## src/rtl/riscv_pkg.sv

```systemverilog
// Shared RV32I decode helpers: opcode[6:2] constants and register-use predicates.
package riscv_pkg;

  localparam logic [4:0] R_TYPE     = 5'b01100;
  localparam logic [4:0] I_CAL      = 5'b00100;
  localparam logic [4:0] I_LOAD     = 5'b00000;
  localparam logic [4:0] S_TYPE     = 5'b01000;
  localparam logic [4:0] B_TYPE     = 5'b11000;
  localparam logic [4:0] LUI_TYPE   = 5'b01101;
  localparam logic [4:0] AUIPC_TYPE = 5'b00101;
  localparam logic [4:0] JAL_TYPE   = 5'b11011;
  localparam logic [4:0] JALR_TYPE  = 5'b11001;

  function automatic logic uses_rs1(input logic [4:0] op);
    case (op)
      R_TYPE, I_CAL, I_LOAD, S_TYPE, B_TYPE, JALR_TYPE: uses_rs1 = 1'b1;
      default:                                          uses_rs1 = 1'b0;
    endcase
  endfunction

  function automatic logic uses_rs2(input logic [4:0] op);
    case (op)
      R_TYPE, S_TYPE, B_TYPE: uses_rs2 = 1'b1;
      default:                uses_rs2 = 1'b0;
    endcase
  endfunction

endpackage

```

## src/rtl/hazard_ld.sv

```systemverilog
// Load-use detector: a valid load in X whose rd (non-x0) is read by the valid instruction in D.
module hazard_ld
  import riscv_pkg::*;
(
  input  logic [31:0] instD,
  input  logic [31:0] instX,
  input  logic        validD,
  input  logic        validX,
  output logic        stall_ld
);

  logic [4:0] op_d, rs1_d, rs2_d, rd_x;
  logic       load_x, hit1, hit2;
  logic       unused_bits;

  assign op_d  = instD[6:2];
  assign rs1_d = instD[19:15];
  assign rs2_d = instD[24:20];
  assign rd_x  = instX[11:7];

  assign load_x = validX && (instX[6:2] == I_LOAD) && (rd_x != 5'd0);
  assign hit1   = uses_rs1(op_d) && (rs1_d == rd_x);
  assign hit2   = uses_rs2(op_d) && (rs2_d == rd_x);

  assign stall_ld = load_x && validD && (hit1 || hit2);

  assign unused_bits = ^{instD[31:25], instD[14:7], instD[1:0], instX[31:12], instX[1:0]};

endmodule

```

## src/rtl/pipe_ctrl.sv

```systemverilog
// 5-stage pipeline sequencer: valid bits, kills, load-use stall, memory wait states.
// Optional performance counters are built when PIPE_CTRL_PERF_EN is defined.
module pipe_ctrl #(
  parameter int CNT_W = 32
) (
  input  logic        clk,
  input  logic        rst,
  input  logic [31:0] instD,
  input  logic [31:0] instX,
  input  logic        killD_req_next,
  input  logic        killX_req_next,
  input  logic        imem_ready,
  input  logic        dmem_busy,
  output logic        validF,
  output logic        validD,
  output logic        validX,
  output logic        validM,
  output logic        validW,
  output logic        pc_en,
  output logic        enD,
  output logic        enX,
  output logic        enM,
  output logic        enW,
  output logic        stall_ld
`ifdef PIPE_CTRL_PERF_EN
  ,
  output logic [CNT_W-1:0] perf_stall_cnt,
  output logic [CNT_W-1:0] perf_kill_cnt,
  output logic [CNT_W-1:0] perf_freeze_cnt
`endif
);

  logic pend_d, pend_x;
  logic freeze, kill_d, kill_x, kill, stall;

  hazard_ld u_hazard (
    .instD    (instD),
    .instX    (instX),
    .validD   (validD),
    .validX   (validX),
    .stall_ld (stall_ld)
  );

  // Kills requested during a freeze are parked in pend_* and replayed on release.
  assign freeze = dmem_busy;
  assign kill_d = killD_req_next | pend_d;
  assign kill_x = killX_req_next | pend_x;
  assign kill   = kill_d | kill_x;
  assign stall  = stall_ld & ~kill;

  always_comb begin
    pc_en = 1'b0;
    enD   = 1'b0;
    enX   = 1'b0;
    enM   = 1'b0;
    enW   = 1'b0;
    if (!rst) begin
      if (freeze) begin
        enW = 1'b1;
      end else begin
        pc_en = kill | (~stall & imem_ready);
        enD   = ~stall;
        enX   = 1'b1;
        enM   = 1'b1;
        enW   = 1'b1;
      end
    end
  end

  always_ff @(posedge clk) begin
    if (rst) begin
      validF <= 1'b0;
      validD <= 1'b0;
      validX <= 1'b0;
      validM <= 1'b0;
      validW <= 1'b0;
      pend_d <= 1'b0;
      pend_x <= 1'b0;
    end else if (freeze) begin
      validW <= 1'b0;
      pend_d <= pend_d | killD_req_next;
      pend_x <= pend_x | killX_req_next;
    end else begin
      validF <= 1'b1;
      // An instruction fetched while imem is not ready is never valid.
      validD <= stall ? validD : (validF & imem_ready & ~kill_d);
      validX <= validD & ~stall & ~kill_x;
      validM <= validX;
      validW <= validM;
      pend_d <= 1'b0;
      pend_x <= 1'b0;
    end
  end

`ifdef PIPE_CTRL_PERF_EN
  always_ff @(posedge clk) begin
    if (rst) begin
      perf_stall_cnt  <= '0;
      perf_kill_cnt   <= '0;
      perf_freeze_cnt <= '0;
    end else begin
      if (!freeze && stall && perf_stall_cnt != '1)
        perf_stall_cnt <= perf_stall_cnt + 1'b1;
      if (!freeze && kill && perf_kill_cnt != '1)
        perf_kill_cnt <= perf_kill_cnt + 1'b1;
      if (freeze && perf_freeze_cnt != '1)
        perf_freeze_cnt <= perf_freeze_cnt + 1'b1;
    end
  end
`else
  localparam int UNUSED_CNT_W = CNT_W;
`endif

endmodule

```

## config.mk

```make
export PLATFORM = asap7
export DESIGN_NAME = pipe_ctrl
export DESIGN_NICKNAME = d
export VERILOG_FILES = /design/src/rtl/riscv_pkg.sv /design/src/rtl/hazard_ld.sv /design/src/rtl/pipe_ctrl.sv
export SDC_FILE = /design/constraint.sdc
export NUM_CORES = 1
export LEC_CHECK = 0
export BUFFER_PORTS_ARGS = -buffer_cell BUFx3_ASAP7_75t_R
export CORE_ASPECT_RATIO = 1.2
export CORE_MARGIN = 3
export CORE_UTILIZATION = 33
export CORNER = BC
export CTS_BUF_LIST = BUFx16f_ASAP7_75t_R
export DETAILED_ROUTE_END_ITERATION = 6
export PLACE_DENSITY = 0.79
export SETUP_SLACK_MARGIN = 2.0
export SYNTH_ARGS = -nofsm -noshare
export SYNTH_HDL_FRONTEND = slang
export SYNTH_SLANG_ARGS = --single-unit
```

## constraint.sdc

```tcl
# times in ps, capacitances in fF
create_clock -name clk -period 190 [get_ports clk]
set_clock_uncertainty 20 [all_clocks]
set_input_delay 9.5 -clock clk [delete_from_list [all_inputs] [get_ports clk]]
set_output_delay 9.5 -clock clk [all_outputs]
set_load 2 [all_outputs]
```

==> flow_metrics.tcl, run 1 <==
set metrics [dict create \
    worstPathMaxFanout 3 \
    syn_to_final_growth_pct 83.6 \
    cap_violations 0 \
    numCtsBuffers 3 \
    drive_gt1_share_pct 65.6 \
    grt_max_degree 10 \
    synth_comb_area_leader "simple AND/OR/NAND/NOR gates" \
    fmax_mhz 4840 \
    final.setup.tns_ps -29.7 \
    synth.yosys.seq_area_share_pct 25.8 \
    initial_utilization_pct 36.7 \
    initialDrtViolationCount 3 \
    clk_pin_slew_worst_paths_ps 6 \
    routed_via_density 4.87 \
    synth_fp_nets 135 \
    yosys.area_share.simple_pct 23.6 \
    fin_crit_sh_pct 109 \
    violations "setup timing" \
    grt_pass1_wl_um 424 \
    synth_seq_cells 7 \
    grt_use_total_pct 3.05 \
    final_util_pct 67.4 \
    final_max_slew_viol_count 0 \
    max-slew-margin-rel_pct 90.6 \
    vias 769 \
    rows 18 \
    syn_area_sq_um 7.90 \
    synth-compound-area-share_pct 20.7 \
    root_buffer "BUFx16f" \
    setup_viol 3 \
    drc 0 \
    post_drt_wl_per_cell_um 1.79 \
    cts_tree "built" \
    critPathKind "flop to output port" \
    postRouteAntennaNets 0 \
    grt_pass1_vias 839 \
    cp-start-kind "flop" \
    setup.worst_path.end_class "output port" \
    antennaDiodeCount 0 \
    powerDensity_nw_per_um2 20800 \
    period_needed_ps 207 \
    die_w_um 10.5 \
    final_nets 193 \
    hpwlAfterDp_um 257 \
    htree_levels 1 \
    worstSkewPairLatency_ps 27 \
    rsz0062_at_grt "true" \
    outcome "complete, but fails checks" \
    port_buffers 41 \
    p_leak_nw 10.1 \
    drt-total-wl_um 283 \
    synthDistinctLibCells 20 \
    synthXorXnorAreaFrac_pct 20.3 \
    required_ps 161 \
    layout_setup_ws_ps -16.7 \
    tightest_slew_ps 29.9 \
    gp_congestion 0.482 \
    core_area_sq_um 21.5 \
    cp_data_arrival_time_ps 177 \
    hold_viol 0 \
    worstHoldPathType "input port to flop" \
    layout_commonest_cell "BUFx3" \
    final_cell_mix "42 x BUFx3, 15 x INVx1, 12 x BUFx2" \
    synthCells 65 \
    cts_sinks 7 \
    synthAdderAreaFrac_pct 0 \
    ys.warnings.count 1 \
    overflow 0 \
    synth_area_per_cell_sq_um 0.122 \
    ios 81 \
    vdd.ir_drop.worst_v 0.0148 \
    die_height_um 11.4 \
    drt_first_pass_iters 2 \
    dieArea_sq_um 119 \
    ctsLongestPathBuffers 2 \
]
-- metrics by stage --
stage / worst slack, ps / hold WS [ps] / instances / power, mW / instance area, sq um
2_1_floorplan: 8.55 / -6.03 / 65 / 0.0902 / 7.90
6_report: -16.7 / 2.10 / 158 / 0.302 / 14.5
3_3_place_gp: 1.19 / 7.22 / 140 / 0.119 / 12.4
5_1_grt: -22.4 / 2.40 / 158 / 0.311 / 14.5
3_5_place_dp: 0.623 / 7.50 / 140 / 0.119 / 12.4
4_1_cts: -18.2 / 1.83 / 158 / 0.303 / 14.4
-- synth_stat cells --
master	n	area, sq um
INVx1	14	0.612
XOR2x2	10	1.60
DFFHQNx1	7	2.04
OR4x1	5	0.510
OA211x2	4	0.467
AO21x1	3	0.262
AND3x1	2	0.175
BUFx2	2	0.146
NAND2x1	2	0.175
NOR2x1	2	0.175
OA21x2	2	0.204
OA31x2	2	0.437
OR2x2	2	0.175
OR3x1	2	0.175
AND4x1	1	0.102
AO32x1	1	0.117
NOR3x1	1	0.160
OA22x2	1	0.146
OR3x2	1	0.102
OR5x1	1	0.117
-- worst max-delay path: stages (launching register included) --
cell      delay (ps)
DFFHQNx1          36
OR4x1             26
AO21x1            16
OR3x2             24
OA31x2            20
OA21x2            15
BUFx6f            12
-- layout make-up --
| type | instances | area, sq um |
|---|---|---|
| Multi-Input combinational cell | 42 | 5.10 |
| Sequential cell | 7 | 2.04 |
| Fill cell | 127 | 7.01 |
| Tap cell | 36 | 1.05 |
| Timing Repair Buffer | 55 | 4.69 |
| Inverter | 14 | 0.612 |
| Clock buffer | 3 | 0.962 |
| Clock inverter | 1 | 0.0437 |
-- sequential cells by signal (all words and copies together) (netlist names) --
register,cells
pend_d,1
pend_x,1
validF,1
validD,1
validW,1
validX,1
validM,1
-- per-layer routing --
layer	routed length (um)	vias up	share of wire, %	GRT usage (%)
M4	91	14	32	5.52
M3	84	57	30	4.18
M2	81	363	29	3.81
M6	0	0	0	0
M5	26	0	9.2	2.28
M7	0	-	0	0
M1	-	335	-	-
-- power breakdown --
part | total (mW) | internal, mW | switching (mW)
logic | 0.0636 | 0.0424 | 0.0212
clock network | 0.178 | 0.144 | 0.0338
registers | 0.0599 | 0.0587 | 0.00121
total | 0.302 | 0.245 | 0.0563
-- worst paths after layout --
kind                  startpoint                   to  slack (ps)  depth (start not counted)
max          validD$_SDFFE_PP0P_                pc_en         -17                          6
min                    dmem_busy  validM$_SDFFE_PP0N_           2                          3
max reg2reg  validD$_SDFFE_PP0P_  validD$_SDFFE_PP0P_           5                          6
min reg2reg  validF$_SDFFE_PP0N_  validF$_SDFFE_PP0N_          29                          2
-- logic make-up (layout without fill, tap and decap cells) --
logic type | after synthesis | count (layout)
simple gates | 19 | 19
flops | 7 | 7
compound gates | 13 | 13
xor+xnor | 10 | 10
buf+inv | 16 | 73
-- what timing repair did --
item | CTS | global route
endpoints found under the hold margin | 7 | 0
setup endpoints to repair | 3 | 4
setup buffers | 2 | 0
gates resized for setup | 0 | 1
pin swaps | 1 | 0
hold buffers | 12 | 0
Note: power is estimated with default switching activity, not from simulation.
==> run 2: changes to the inputs <==
--- a/config.mk
+++ b/config.mk
@@ -7,11 +7,12 @@
 export LEC_CHECK = 0
 export BUFFER_PORTS_ARGS = -buffer_cell BUFx3_ASAP7_75t_R
 export CORE_ASPECT_RATIO = 1.2
-export CORE_MARGIN = 3
+export CORE_MARGIN = 1
 export CORE_UTILIZATION = 33
 export CORNER = BC
 export CTS_BUF_LIST = BUFx16f_ASAP7_75t_R
 export DETAILED_ROUTE_END_ITERATION = 6
+export GPL_ROUTABILITY_DRIVEN = 0
 export PLACE_DENSITY = 0.79
 export SETUP_SLACK_MARGIN = 2.0
 export SYNTH_ARGS = -nofsm -noshare
==> constraint.sdc (replaced) <==
# times in ps, capacitances in fF
create_clock -name clk -period 190 [get_ports clk]
set_clock_uncertainty 20 [all_clocks]
set_input_delay 19 -clock clk [delete_from_list [all_inputs] [get_ports clk]]
set_output_delay 19 -clock clk [all_outputs]
set_load 2 [all_outputs]
==> run 2 against run 1 <==
  * The flow still finishes with violations (setup timing)
  * Register-to-register slack barely moved
  * Critical path depth unchanged
  * Sequential power is essentially flat
  * Die area down 60%
  * Power shrank 0.96%
==> flow_metrics.tcl, run 2 (synthesized netlist as in run 1, its figures left out) <==
set metrics [dict create \
    outcome "complete, but fails checks" \
    violations "setup timing" \
    slowest_stage "DFFHQNx1" \
    comb_power_share_pct 20.3 \
    cts_sinks 7 \
    pwr-share-clk_pct 59.7 \
    worstSkewPairLatency_ps 27 \
    p_sw_share_pct 18.6 \
    final_nets 187 \
    post_drt_wl_per_cell_um 1.21 \
    initialDrtViolationCount 3 \
    worstHoldPathType "input port to flop" \
    syn_to_final_growth_pct 78.2 \
    ios 81 \
    powerDensity_nw_per_um2 21200 \
    tightest_slew_ps 30.4 \
    layout_commonest_cell "BUFx3" \
    drt-total-wl_um 186 \
    hold_viol 0 \
    layout_setup_ws_ps -26.2 \
    cp-start-kind "flop" \
    critPathKind "flop to output port" \
    p_int_uw 243 \
    clk_pin_slew_worst_paths_ps 6 \
    required_ps 151 \
    max-slew-margin-rel_pct 90.5 \
    overflow 0 \
    place_area_sq_um 12.6 \
    antennaDiodeCount 0 \
    final_max_slew_viol_count 0 \
    path_cells "OR4x1, AO21x1, OR3x2, OA31x2, OA21x2, BUFx3" \
    fin_crit_sh_pct 114 \
    grt_use_total_pct 5.59 \
    hpwlAfterDp_um 163 \
    fmax_mhz 4630 \
    port_buffers 41 \
    power.total_uw 299 \
    rsz0062_at_grt "true" \
    drc 0 \
    htree_levels 1 \
    drt_first_pass_iters 2 \
    setup.worst_path.end_class "output port" \
    p_leak_nw 9.82 \
    cap_violations 0 \
    root_buffer "BUFx16f" \
    numCtsBuffers 3 \
    worstPathMaxFanout 3 \
    core_area_sq_um 22.7 \
    die_height_um 7.36 \
    die_w_um 6.47 \
    grt_max_degree 10 \
    grt_pass1_vias 864 \
    vias 736 \
    fin_area_sq_um 14.1 \
    cpPeakStageDelay_ps 37 \
    cts_tree "built" \
    seqPwrFrac_pct 20.0 \
    ctsLongestPathBuffers 2 \
    postRouteAntennaNets 0 \
    dieArea_sq_um 47.6 \
    rows 19 \
    cp_data_arrival_time_ps 177 \
    vdd.ir_drop.worst_v 0.0119 \
    power_switching_uw 55.6 \
    initial_utilization_pct 34.8 \
    grt_pass1_wl_um 333 \
    routed_via_density 4.78 \
    drive_gt1_share_pct 63.8 \
    period_needed_ps 216 \
    final_cell_mix "44 x BUFx3, 15 x INVx1, 10 x XOR2x2" \
    setup_viol 3 \
]
==> run 2: layout make-up <==
type                       instances  area, sq um
clock inverter                     1       0.0437
multi-input combinational         42         5.10
timing repair buffer              49         4.21
fill                             119         8.63
tap                               38         1.11
inverter                          14        0.612
clock buffer                       3        0.962
sequential                         7         2.04
==> run 2: per-stage QoR <==
stage | setup WS [ps] | setup TNS (ps) | hold slack [ps] | cells | util [%]
6_report | -26.2 | -57.3 | 6.60 | 154 | 62.0
5_1_grt | -32.3 | -76.0 | 7.17 | 154 | 62.0
4_1_cts | -28.2 | -63.3 | 6.49 | 154 | 62.0
3_5_place_dp | -2.54 | -3.85 | 16.7 | 144 | 55.6
3_3_place_gp | -2.84 | -3.98 | 16.6 | 144 | 55.6
2_1_floorplan | 5.27 | 0 | 3.47 | 65 | -
==> run 2: path summary, 6_finish.rpt <==
path                  startpoint             endpoint  slack (ps)  depth (start not counted)
max          validD$_SDFFE_PP0P_                pc_en         -26                          6
min               killX_req_next    pend_x$_SDFF_PP0_           7                          3
max reg2reg  validD$_SDFFE_PP0P_  validD$_SDFFE_PP0P_           6                          6
min reg2reg  validF$_SDFFE_PP0N_  validF$_SDFFE_PP0N_          30                          2
==> run 2: repair_timing <==
action | 4_1_cts | 5_1_grt
setup buffers | 1 | 0
hold endpoints to repair | 5 | 0
resized for setup | 0 | 0
hold buffers | 5 | 0
pin swaps | 2 | 1
setup endpoints to repair | 4 | 4
==> run 2: layer usage <==
metal | wire (um) | vias up | GRT usage (%)
M3 | 78 | 56 | 10.2
M1 | - | 323 | -
M4 | 31 | 15 | 3.90
M2 | 61 | 342 | 9.89
M7 | 0 | - | 0
M5 | 14 | 0 | 3.92
M6 | 0 | 0 | 0
==> run 2: worst max-delay path: cells and delay by family, from the launching register on <==
family / cells / cell delay [ps]
DFF: 1 / 37
buffers and inverters: 1 / 13
and+or+nand+nor: 2 / 51
AOI/OAI and AO/OA: 3 / 49
==> run 2: power by group through the flow <==
stage / Combinational, mW / Sequential, mW / Clock, mW
2_1_floorplan: 0.0295 / 0.0606 / 0
3_3_place_gp: 0.0579 / 0.0608 / 0
3_5_place_dp: 0.0583 / 0.0608 / 0
4_1_cts: 0.0609 / 0.0599 / 0.180
5_1_grt: 0.0631 / 0.0600 / 0.182
6_report: 0.0605 / 0.0599 / 0.178
